[config.mk]
export PLATFORM = ihp-sg13g2
export DESIGN_NAME = instr_fetch_unit
export DESIGN_NICKNAME = d
export VERILOG_FILES = /design/src/rtl/fetch_pkg.sv /design/src/rtl/fetch_fifo.sv /design/src/rtl/instr_fetch_unit.sv
export SDC_FILE = /design/constraint.sdc
export NUM_CORES = 1
export LEC_CHECK = 0
export BUFFER_PORTS_ARGS = -buffer_cell sg13g2_buf_2
export CAP_MARGIN = 10
export CORE_UTILIZATION = 39
export CTS_CLUSTER_DIAMETER = 80
export DETAILED_ROUTE_END_ITERATION = 7
export HOLD_SLACK_MARGIN = 0.12
export PLACE_DENSITY_LB_ADDON = 0.12
export SETUP_SLACK_MARGIN = 0.1
export SLEW_MARGIN = 20
export SYNTH_ARGS = -nofsm -noshare
export SYNTH_HDL_FRONTEND = slang
export SYNTH_SLANG_ARGS = --single-unit
[constraint.sdc]
create_clock -name clk -period 2.85 [get_ports clk]
set_clock_uncertainty 0.1 [all_clocks]
set_input_delay 0.4275 -clock clk [delete_from_list [all_inputs] [get_ports clk]]
set_output_delay 0.4275 -clock clk [all_outputs]
set_load 0.02 [all_outputs]
[src/rtl/fetch_pkg.sv]
// Shared fetch-stage types and constants.
// Optional perf counters in instr_fetch_unit are enabled by FETCH_PERF_CNT_EN.
package fetch_pkg;

    localparam int XLEN    = 32;
    localparam int INSTR_W = 32;

    localparam logic [XLEN-1:0] PC_INC = 32'd4;

    typedef struct packed {
        logic [XLEN-1:0]    pc;
        logic [INSTR_W-1:0] instr;
    } fetch_entry_t;

endpackage

[src/rtl/fetch_fifo.sv]
// Prefetch FIFO holding {pc, instr} entries; flush wins over push and pop.
// Head reads as zero while empty so consumers never see stale storage.
module fetch_fifo
    import fetch_pkg::*;
#(
    parameter int  DEPTH = 4,
    parameter type T     = fetch_entry_t,
    localparam int AW    = $clog2(DEPTH)
) (
    input  logic          clk,
    input  logic          rst_n,
    input  logic          push,
    input  logic          pop,
    input  logic          flush,
    input  T              wdata,
    output T              rdata,
    output logic          empty,
    output logic          full,
    output logic [AW:0]   count
);

    T              r_mem [DEPTH];
    logic [AW-1:0] r_rd_ptr;
    logic [AW-1:0] r_wr_ptr;
    logic [AW:0]   r_count;
    logic          w_push;
    logic          w_pop;

    assign empty  = (r_count == '0);
    assign full   = (r_count == (AW+1)'(DEPTH));
    assign count  = r_count;
    assign w_pop  = pop && !empty;
    // a pop frees the slot, so a full FIFO can still accept a push
    assign w_push = push && (!full || w_pop);
    assign rdata  = empty ? '0 : r_mem[r_rd_ptr];

    always_ff @(posedge clk or negedge rst_n) begin
        if (!rst_n) begin
            r_rd_ptr <= '0;
            r_wr_ptr <= '0;
            r_count  <= '0;
        end else if (flush) begin
            r_rd_ptr <= '0;
            r_wr_ptr <= '0;
            r_count  <= '0;
        end else begin
            if (w_push) r_wr_ptr <= r_wr_ptr + AW'(1);
            if (w_pop)  r_rd_ptr <= r_rd_ptr + AW'(1);
            unique case ({w_push, w_pop})
                2'b10:   r_count <= r_count + (AW+1)'(1);
                2'b01:   r_count <= r_count - (AW+1)'(1);
                default: r_count <= r_count;
            endcase
        end
    end

    always_ff @(posedge clk) begin
        if (w_push && !flush) r_mem[r_wr_ptr] <= wdata;
    end

endmodule

[src/rtl/instr_fetch_unit.sv]
// Fetch stage: PC register, imem capture into prefetch FIFO, redirect flush.
// Define FETCH_PERF_CNT_EN to add op_fetch_count / op_stall_count outputs.
module instr_fetch_unit
    import fetch_pkg::*;
#(
    parameter logic [XLEN-1:0] RESET_PC = 32'h0000_0000,
    parameter int              DEPTH    = 4
) (
    input  logic               clk,
    input  logic               rst,
    output logic [XLEN-1:0]    op_instr_addr_from_proc,
    input  logic [INSTR_W-1:0] ip_instr_from_imem,
    input  logic               ip_instr_valid,
    output logic [INSTR_W-1:0] op_instr,
    output logic [XLEN-1:0]    op_instr_pc,
    output logic               op_instr_valid,
    input  logic               ip_instr_ready,
    input  logic               ip_redirect,
    input  logic [XLEN-1:0]    ip_redirect_pc
`ifdef FETCH_PERF_CNT_EN
   ,output logic [31:0]        op_fetch_count,
    output logic [31:0]        op_stall_count
`endif
);

    localparam int AW = $clog2(DEPTH);

    logic [XLEN-1:0] r_pc;
    logic            w_push;
    logic            w_pop;
    logic            w_empty;
    logic            w_full;
    logic [AW:0]     w_count;
    fetch_entry_t    w_wdata;
    fetch_entry_t    w_rdata;

    // a redirect discards the head, so decode's ready must not consume it
    assign w_pop   = (w_count != '0) && ip_instr_ready && !ip_redirect;
    assign w_push  = ip_instr_valid && !ip_redirect && (!w_full || w_pop);
    assign w_wdata = '{pc: r_pc, instr: ip_instr_from_imem};

    fetch_fifo #(
        .DEPTH (DEPTH),
        .T     (fetch_entry_t)
    ) u_fifo (
        .clk   (clk),
        .rst_n (rst),
        .push  (w_push),
        .pop   (w_pop),
        .flush (ip_redirect),
        .wdata (w_wdata),
        .rdata (w_rdata),
        .empty (w_empty),
        .full  (w_full),
        .count (w_count)
    );

    always_ff @(posedge clk or negedge rst) begin
        if (!rst) begin
            r_pc <= RESET_PC;
        end else if (ip_redirect) begin
            r_pc <= {ip_redirect_pc[XLEN-1:2], 2'b00};
        end else if (w_push) begin
            r_pc <= r_pc + PC_INC;
        end
    end

    assign op_instr_addr_from_proc = r_pc;
    assign op_instr                = w_rdata.instr;
    assign op_instr_pc             = w_rdata.pc;
    assign op_instr_valid          = !w_empty;

`ifdef FETCH_PERF_CNT_EN
    logic [31:0] r_fetch_cnt;
    logic [31:0] r_stall_cnt;
    logic        w_stall;

    assign w_stall = ip_instr_valid && !ip_redirect && w_full && !w_pop;

    always_ff @(posedge clk or negedge rst) begin
        if (!rst) begin
            r_fetch_cnt <= '0;
            r_stall_cnt <= '0;
        end else begin
            if (w_push && r_fetch_cnt != '1)  r_fetch_cnt <= r_fetch_cnt + 32'd1;
            if (w_stall && r_stall_cnt != '1) r_stall_cnt <= r_stall_cnt + 32'd1;
        end
    end

    assign op_fetch_count = r_fetch_cnt;
    assign op_stall_count = r_stall_cnt;
`endif

endmodule
==> impl.org, run 1 <==
** Worst setup path
- The setup check on the worst reg-to-reg path leaves a slack of approximately 0.85 ns.
- Following the worst setup path forward leads to its endpoint at op_instr_pc[31].
- The endpoint identified for the worst register-to-register timing path is u_fifo.r_mem[2][23].
- Crit end category :: primary output
- WP data arrival :: between 1.5 and 2 ns
- Measured in cells, the most critical reg-to-reg path has a length of 7.
- Worst-path fanout max :: 8
- In this run the worst setup path begins at u_fifo.r_rd_ptr[0].
- STA puts the critical path data required time at 2.32 ns.
- Crit path launch type :: flip-flop
- Type of the setup path with the least slack :: reg2out
- In this run the critical register-to-register path is launched from u_fifo.count[0].

** Clocking
- CTS Root Buffer Type :: sg13g2_buf_8
- Bufs on Longest Clock Path :: 3
- Total CTS buffers :: 46
- After clock tree synthesis, the clock-pin slew on the worst setup and hold paths is around 0.03 ns.
- Clk Latency, worst-skew pair :: 0.30 ns
- Counting every sink on the clock net gives 285.
- CTS built an H-tree with a depth of 3.
- The number of gates resized after CTS was 0.
- In this run the post-CTS setup repair buffer count came out at 0.
- TritonCTS built the clock tree.
- Hold-fix buffers at CTS :: 0

** Logic synthesis
- In the synthesized netlist the dominant register cell turns out to be sg13g2_dfrbpq_1.
- Main area contributors after synthesis :: sg13g2_dfrbpq_1, sg13g2_mux2_1, sg13g2_mux4_1
- After synthesis, the most frequently instantiated cells are sg13g2_dfrbpq_1, sg13g2_mux2_1, sg13g2_and2_1.
- After technology mapping, the gate count stands at roughly 960.
- Synthesized area divided by synthesized cell count :: 26.1 µm²
- The share of synthesized area in the top cell type comes to 55.6%.
- The mapped netlist covers around 25,000 µm².
- Part of the Yosys area used for sequential elements :: between 50% and 60%
- Count of different cell masters after synthesis :: 35
- FF+latch count, synth :: 285
- sg13g2_dfrbpq_1 is the most common cell in the netlist.
- The largest total area in the synthesized netlist belongs to sg13g2_dfrbpq_1.
- Synth warn :: 1

** Power and ir drop
- Combinational cells account for around an eighth of the total power.
- Static leakage :: around 2300 nW
- Reported net switching power :: roughly 2.1 mW
- Switching share of power :: 17.4%
- Sequential share of power :: between 50% and 60%
- Max IR drop VDD :: about 0.0044 V
- The internal power of the cells totals approximately 10 mW.
- Total power divided by cell area :: 406 nW/µm²
- Portion of total power attributed to the clock network :: between 20% and 30%

** Drt
- Antenna-violating nets left :: 0
- For this run, design rule violations remaining after detail routing come to 0.
- Drt wl/cell :: around 32 µm
- Total iterations of the first detailed-routing run :: 7
- Detailed routing inserted a total of around 8,100 vias.
- After the first detailed-routing iteration, the DRC count stood at roughly 260.
- Summed over all layers, the routed wires come to around 45,000 µm.
- Average vias per placed instance :: between 5 and 6

** Floorplan
- Total core area :: about 63,000 µm²
- Number of I/O pins :: about 170
- Die outline width :: approximately 290 µm
- The floorplan step defined a die boundary enclosing about 83,000 µm².
- For this floorplan the total number of well-tap instances is 0.
- For this configuration, the core starts out at a cell density of roughly two fifths.
- The floorplan step set the die height to slightly below 300 µm.
- Rows :: 66

** Placement
- Placer congestion estimate :: around 0.53
- Worst slack at placement :: approximately 0.63 ns
- Post-DP Area :: 27,600 µm²
- Placed cells :: ~1,400
- Buffers placed on the I/O ports in this run total 159.
- Once detailed placement completed, the half-perimeter wirelength came to between 30,000 and 40,000 µm.

** STA
- Setup_tns :: 0 ns
- Fin crit share :: approximately four fifths
- # setup viols final :: 0
- Max-slew headroom :: roughly 77%
- Final worst path period need :: between 2 and 2.5 ns
- Max Clk Rate :: roughly 0.44 GHz
- Max-slew violations :: 0
- At the pin with the least slew margin, the transition time is around 0.6 ns.
- Setup repair after global routing left no endpoint under its margin.
- Number of hold violations in the final report :: 0
- Pins over their fanout limit :: 0
- PnR worst setup slack :: around 0.59 ns

** Min path
- In this run the worst hold path is classified as in2reg.

** Job
- Across the run, the number of max-cap violations was 0.

** Cells and area
- Net count, final :: between 1,000 and 1,500
- The post-route netlist has between 10% and 20% of its cells at a drive strength greater than 1.
- After the flow finishes, the layout carries non-filler instances totaling ~1,400.
- Count of inserted antenna diode cells :: 0
- Fraction of the core area covered by cells at the end of the flow :: a little under half
- Area of all placed cells without fillers :: ~30,000 µm²
- Area Overhead vs Synth :: 18.2%

** Global route
- The number of antenna violations at the first check in global routing came to 0.
- Largest net degree at the start of global routing :: 9
- GRT Overall Usage :: approximately 7%
- The number of global-route vias before repair came to slightly above 9,000.
- Aggregate global routing overflow :: 0
- The first global-routing pass estimated about 69,000 µm of wire.

** Run status
- The flow ran to the end, and the final reports show no timing, DRC or antenna violations.
## kinds of logic (layout without fill, tap and decap cells)
group,count (synthesis),after routing,synth area share (%)
multiplexers,307,307,27.1
flip-flops,285,285,55.6
AND/OR/NAND/NOR,175,175,6.87
buffers and inverters,114,332,6.72
AO/OA/AOI/OAI,46,46,1.76
XOR/XNOR,32,32,1.85
other,2,252,0.0578
## registers in the layout (all words and copies together), names as in the netlist
register,count
u_fifo.r_mem,248
u_fifo.count,3
op_instr_addr_from_proc,30
u_fifo.r_wr_ptr,2
u_fifo.r_rd_ptr,2
## worst max-delay path, stage by stage (launching register included)
cell	delay, ns
sg13g2_dfrbpq_1	0.37
sg13g2_buf_2	0.24
sg13g2_buf_1	0.32
sg13g2_mux4_1	0.31
sg13g2_and2_1	0.09
sg13g2_buf_2	0.09
## routing by layer
layer	track usage, %	up-vias	routed length (µm)
Metal4	0.0102	0	128
Metal5	0	-	0
Metal2	16.5	3657	23800
Metal1	-	4409	-
Metal3	12.2	22	21100
## area by class of cell
| class | instances | area [µm²] |
|---|---|---|
| clock buffer | 52 | 2100 |
| multi-input combinational | 560 | 9440 |
| clock inverter | 2 | 10.9 |
| timing repair buffer | 269 | 2280 |
| fill | 3536 | 33400 |
| inverter | 9 | 49.0 |
| sequential | 285 | 14000 |
| tie | 252 | 1830 |
## worst min-delay path by stage
stage,end,slack (ns),startpoint,cells after the start
after floorplan,u_fifo.r_mem[3][37],0.16,u_fifo.r_mem[3][37],2
after global placement,u_fifo.r_mem[3][60],0.18,u_fifo.r_mem[3][60],2
after detailed placement,u_fifo.r_mem[3][41],0.18,u_fifo.r_mem[3][41],2
after CTS,op_instr_addr_from_proc[16],0.15,ip_redirect_pc[16],3
after global routing,op_instr_addr_from_proc[31],0.15,ip_redirect_pc[31],3
final,op_instr_addr_from_proc[30],0.18,ip_redirect_pc[30],3
## per-stage QoR
| stage | hold slack, ns | power [mW] |
|---|---|---|
| final | 0.185 | 12.1 |
| after global routing | 0.147 | 12.5 |
| after CTS | 0.151 | 12.2 |
| after detailed placement | 0.182 | 8.58 |
| after global placement | 0.180 | 8.55 |
| after floorplan | 0.162 | 8.17 |
## placed cells by master, fill, tap and decap left out, types with 7 or more instances in the layout
cell type	n
sg13g2_nand2_1	40
sg13g2_inv_1	11
sg13g2_xnor2_1	21
sg13g2_and4_1	7
sg13g2_mux2_1	245
sg13g2_o21ai_1	35
sg13g2_nor2_1	8
sg13g2_and2_1	67
sg13g2_nor4_2	10
sg13g2_mux4_1	62
sg13g2_nand4_1	10
sg13g2_dfrbpq_1	285
sg13g2_buf_16	40
sg13g2_buf_1	97
sg13g2_tiehi	248
sg13g2_buf_8	12
sg13g2_nand3_1	13
sg13g2_xor2_1	11
sg13g2_buf_2	170
## power groups by stage
stage | logic (mW) | clock network, mW | registers [mW]
after global routing | 1.55 | 3.75 | 7.19
after CTS | 1.44 | 3.60 | 7.11
after global placement | 1.41 | 0 | 7.14
after detailed placement | 1.42 | 0 | 7.15
final | 1.41 | 3.55 | 7.10
after floorplan | 1.16 | 0 | 7.01
Power figures use the tool's default switching activity.
==> run 2, diff against run 1 <==
==> constraint.sdc (replaced) <==
create_clock -name clk -period 2.15 [get_ports clk]
set_clock_uncertainty 0.1 [all_clocks]
set_input_delay 0.3225 -clock clk [delete_from_list [all_inputs] [get_ports clk]]
set_output_delay 0.3225 -clock clk [all_outputs]
set_load 0.02 [all_outputs]
==> run 2 against run 1 <==
  * First-iteration DRC count is 14% lower
  * Via count is 2.4% higher
  * Sequential share of layout area is 1.8 points lower
  * Routed wire length rose by 1.6%
  * Utilization is 1.9 points higher
  * Flip-flop and latch count unchanged
  * Non-clock buffer count is 77 higher
  * Cell count grew 5.4%
  * Final area is 4.0% higher
  * Largest power group unchanged
==> impl.org, run 2 (synthesis results as in run 1) <==
** Run status
- The flow ran to the end, and the final reports show no timing, DRC or antenna violations.

** Clocking
- Bufs on Longest Clock Path :: 3
- TritonCTS built the clock tree.
- Max H-tree Level :: 3
- The clock drives roughly 290 sinks.
- After clock tree synthesis, the clock-pin slew on the worst setup and hold paths is ~0.03 ns.
- Counting the buffers created by CTS gives 46.
- For the worst-skew pair, the clock arrives at the later sink with an insertion delay of between 0.3 and 0.4 ns.
- Post-CTS timing repair inserted 0 buffers for setup.
- CTS Root Buffer Type :: sg13g2_buf_8

** Power and ir drop
- Reported net switching power :: roughly 2.8 mW
- The analysis attributes to cell leakage a power of 2240 nW.
- Total power for the finished layout comes to about 16 mW.
- Internal power :: 13.2 mW
- In this run switching power makes up 17.5% of total power.
- Of the total power, the clock network draws between 20 and 30%.
- Dividing total power by cell area gives a power density of around 520 nW/µm².
- Sequential share of power :: roughly three fifths
- Across the VDD grid, the largest voltage drop is approximately 0.0091 V.
- Fraction of power consumed by combinational cells :: 12.3%

** Placement
- The wire-length estimate of the detail-placed layout is ~34,000 µm.
- Placer congestion estimate :: ~0.53
- OpenSTA, run right after detailed placement, puts the worst setup slack at approximately 0.27 ns.
- Placed cells :: 1,390
- Port buffering added roughly 160 buffers.

** Drt
- Before antenna repair, the detailed router went through 4 iterations.
- Drc violations :: 0
- Routed length on Metal3 :: between 20,000 and 25,000 µm
- In the final routing, the length of wire on Metal2 measures 24,600 µm.
- Summed over all nets, wire length on Metal4 after detailed routing comes to 115 µm.
- Final wirelength :: 45,800 µm
- Once detail routing completed, the nets flagged for antenna violations numbered 0.
- Violation count after the first detailed-route iteration :: around 220
- Dividing the detail-routed wire length by the instance count gives between 30 and 40 µm.
- Average vias per placed instance :: around 5.5
- Across all layers, the routed design uses 8,279 vias.

** Cells and area
- Most common cell after layout, fill and taps aside :: sg13g2_dfrbpq_1
- Commonest cells after routing, fill and taps aside :: sg13g2_dfrbpq_1, sg13g2_tiehi, sg13g2_mux2_1
- Final non-filler cell total :: 1,506
- Max reg flops :: 248
- Of the cells placed in the final design, the portion with a size suffix greater than 1 is between 15 and 20%.
- The final layout contains 1,569 nets.
- Register bank with the most flops :: u_fifo.r_mem
- Count of inserted antenna diode cells :: 0
- Area Overhead vs Synth :: 22.9%

** Worst setup path
- WP data arrival :: between 1 and 1.5 ns
- Worst-path fanout max :: 8
- The worst setup path is of the reg2out kind.
- For the worst flop-to-flop path, the logic depth is 8.
- Data on the critical path is required at its endpoint by 1.73 ns.
- Cell Chain, Critical Path :: buf_4, buf_1, mux4_1, and2_1, buf_2
- Register-to-register path setup slack :: around 0.32 ns
- STA classifies the critical path startpoint as a flip-flop.
- Worst reg2reg path startpoint :: u_fifo.count[1]
- Critical Path Source :: u_fifo.r_rd_ptr[0]
- Slowest stage cell on the critical path :: sg13g2_mux4_1
- Worst flop-to-flop path endpoint :: u_fifo.r_mem[0][46]
- The worst setup path is captured at a primary output.
- CP peak stage delay :: approximately 0.32 ns

** Min path
- End point of the worst hold path :: u_fifo.r_mem[2][16]
- The min-delay analysis places its worst path in the category in2reg.
- In this run the most critical hold path is launched from ip_instr_from_imem[16].
- The worst hold path was traced through 2 stages.

** STA
- PnR worst setup slack :: 0.277 ns
- Fin crit share :: 87.1%
- The max-fanout violation count is 0.
- Counting I/O delays and the setup requirement, the final critical path takes ~1.9 ns.
- At the pin with the least slew margin, the transition time is around 0.35 ns.
- Setup repair after global routing left no endpoint under its margin.
- Smallest hold slack :: about 0.17 ns
- Number of hold violations in the final report :: 0
- Setup violations remaining at the end of the flow were counted as 0.
- After routing, the total negative slack on setup checks comes to 0 ns.
- Max-slew violations :: 0
- Max-slew headroom :: between 80% and 90%
- Max Clk Rate :: between 0.5 and 0.6 GHz

** Global route
- Largest net degree at the start of global routing :: 9
- Wire length of the first global-routing pass :: 69,500 µm
- Number of global-route vias before repair :: approximately 9,400
- GRT Overall Usage :: between 7 and 8%
- The total overflow left after global routing is 0.
- The number of antenna violations at the first check in global routing came to 0.

** Floorplan
- Floorplan die area :: about 83,000 µm²
- Total core area :: around 63,000 µm²
- Overall die height :: around 290 µm
- The initialized floorplan defines 66 standard-cell rows.
- Die outline width :: ~290 µm
- Initial Utilization :: 39.8%
- Tap cells :: 0
- Number of I/O pins :: 166

** Job
- The tool flagged a number of max-cap violations equal to 0.
[run 2: cell count changes in the layout (fill, tap and decap cells not counted), moves of 2 or more]
| cell | change |
|---|---|
| sg13g2_inv_2 | +2 |
| sg13g2_dlygate4sd3_1 | +62 |
| sg13g2_buf_2 | +13 |
| sg13g2_buf_1 | -2 |
[run 2: timing repair]
| item | 4_1_cts | 5_1_grt |
|---|---|---|
| hold endpoints to repair | 124 | 5 |
| setup endpoints to repair | 0 | 30 |
| resized for setup | 0 | 1 |
| hold buffers | 60 | 2 |
[run 2: per-layer routing]
layer	up-vias	track usage (%)	part of all wire, %
Metal5	-	0	0
Metal2	3703	17.1	54
Metal1	4559	-	-
Metal4	0	0	0.25
Metal3	17	11.9	46
[run 2: critical path: cells and delay by family (launching register included)]
kind          cells  cell delay [ns]
flops             1             0.18
buf+inv           3             0.55
mux               1             0.32
simple gates      1             0.08
[run 2: worst max path at each step]
stage	endpoint	slack [ns]
2_1_floorplan	u_fifo.r_mem[3][61]	0.73
3_3_place_gp	u_fifo.r_mem[0][46]	0.27
3_5_place_dp	u_fifo.r_mem[0][46]	0.27
4_1_cts	op_instr_pc[12]	0.11
5_1_grt	op_instr_pc[4]	0.10
6_report	op_instr[12]	0.28
[run 2: area by class of cell]
type	count	area, µm²
fill	3461	32300
sequential	285	14000
multi-input combinational	560	9440
timing repair buffer	346	3480
clock buffer	50	2070
tie	252	1830
inverter	9	49.0
clock inverter	4	25.4
[run 2: power by group through the flow]
stage | sequential, mW | combinational [mW] | clock (mW)
2_1_floorplan | 9.29 | 1.53 | 0
3_3_place_gp | 9.44 | 1.90 | 0
3_5_place_dp | 9.46 | 1.92 | 0
4_1_cts | 9.40 | 2.01 | 4.76
5_1_grt | 9.50 | 2.16 | 4.97
6_report | 9.39 | 1.98 | 4.69
[run 2: through the flow]
stage	utilization, %	instance area, µm²
finish	48.9	30900
global route	48.9	30900
CTS	48.8	30800
detailed placement	44.0	27700
global placement	44.0	27700
floorplan	-	26900
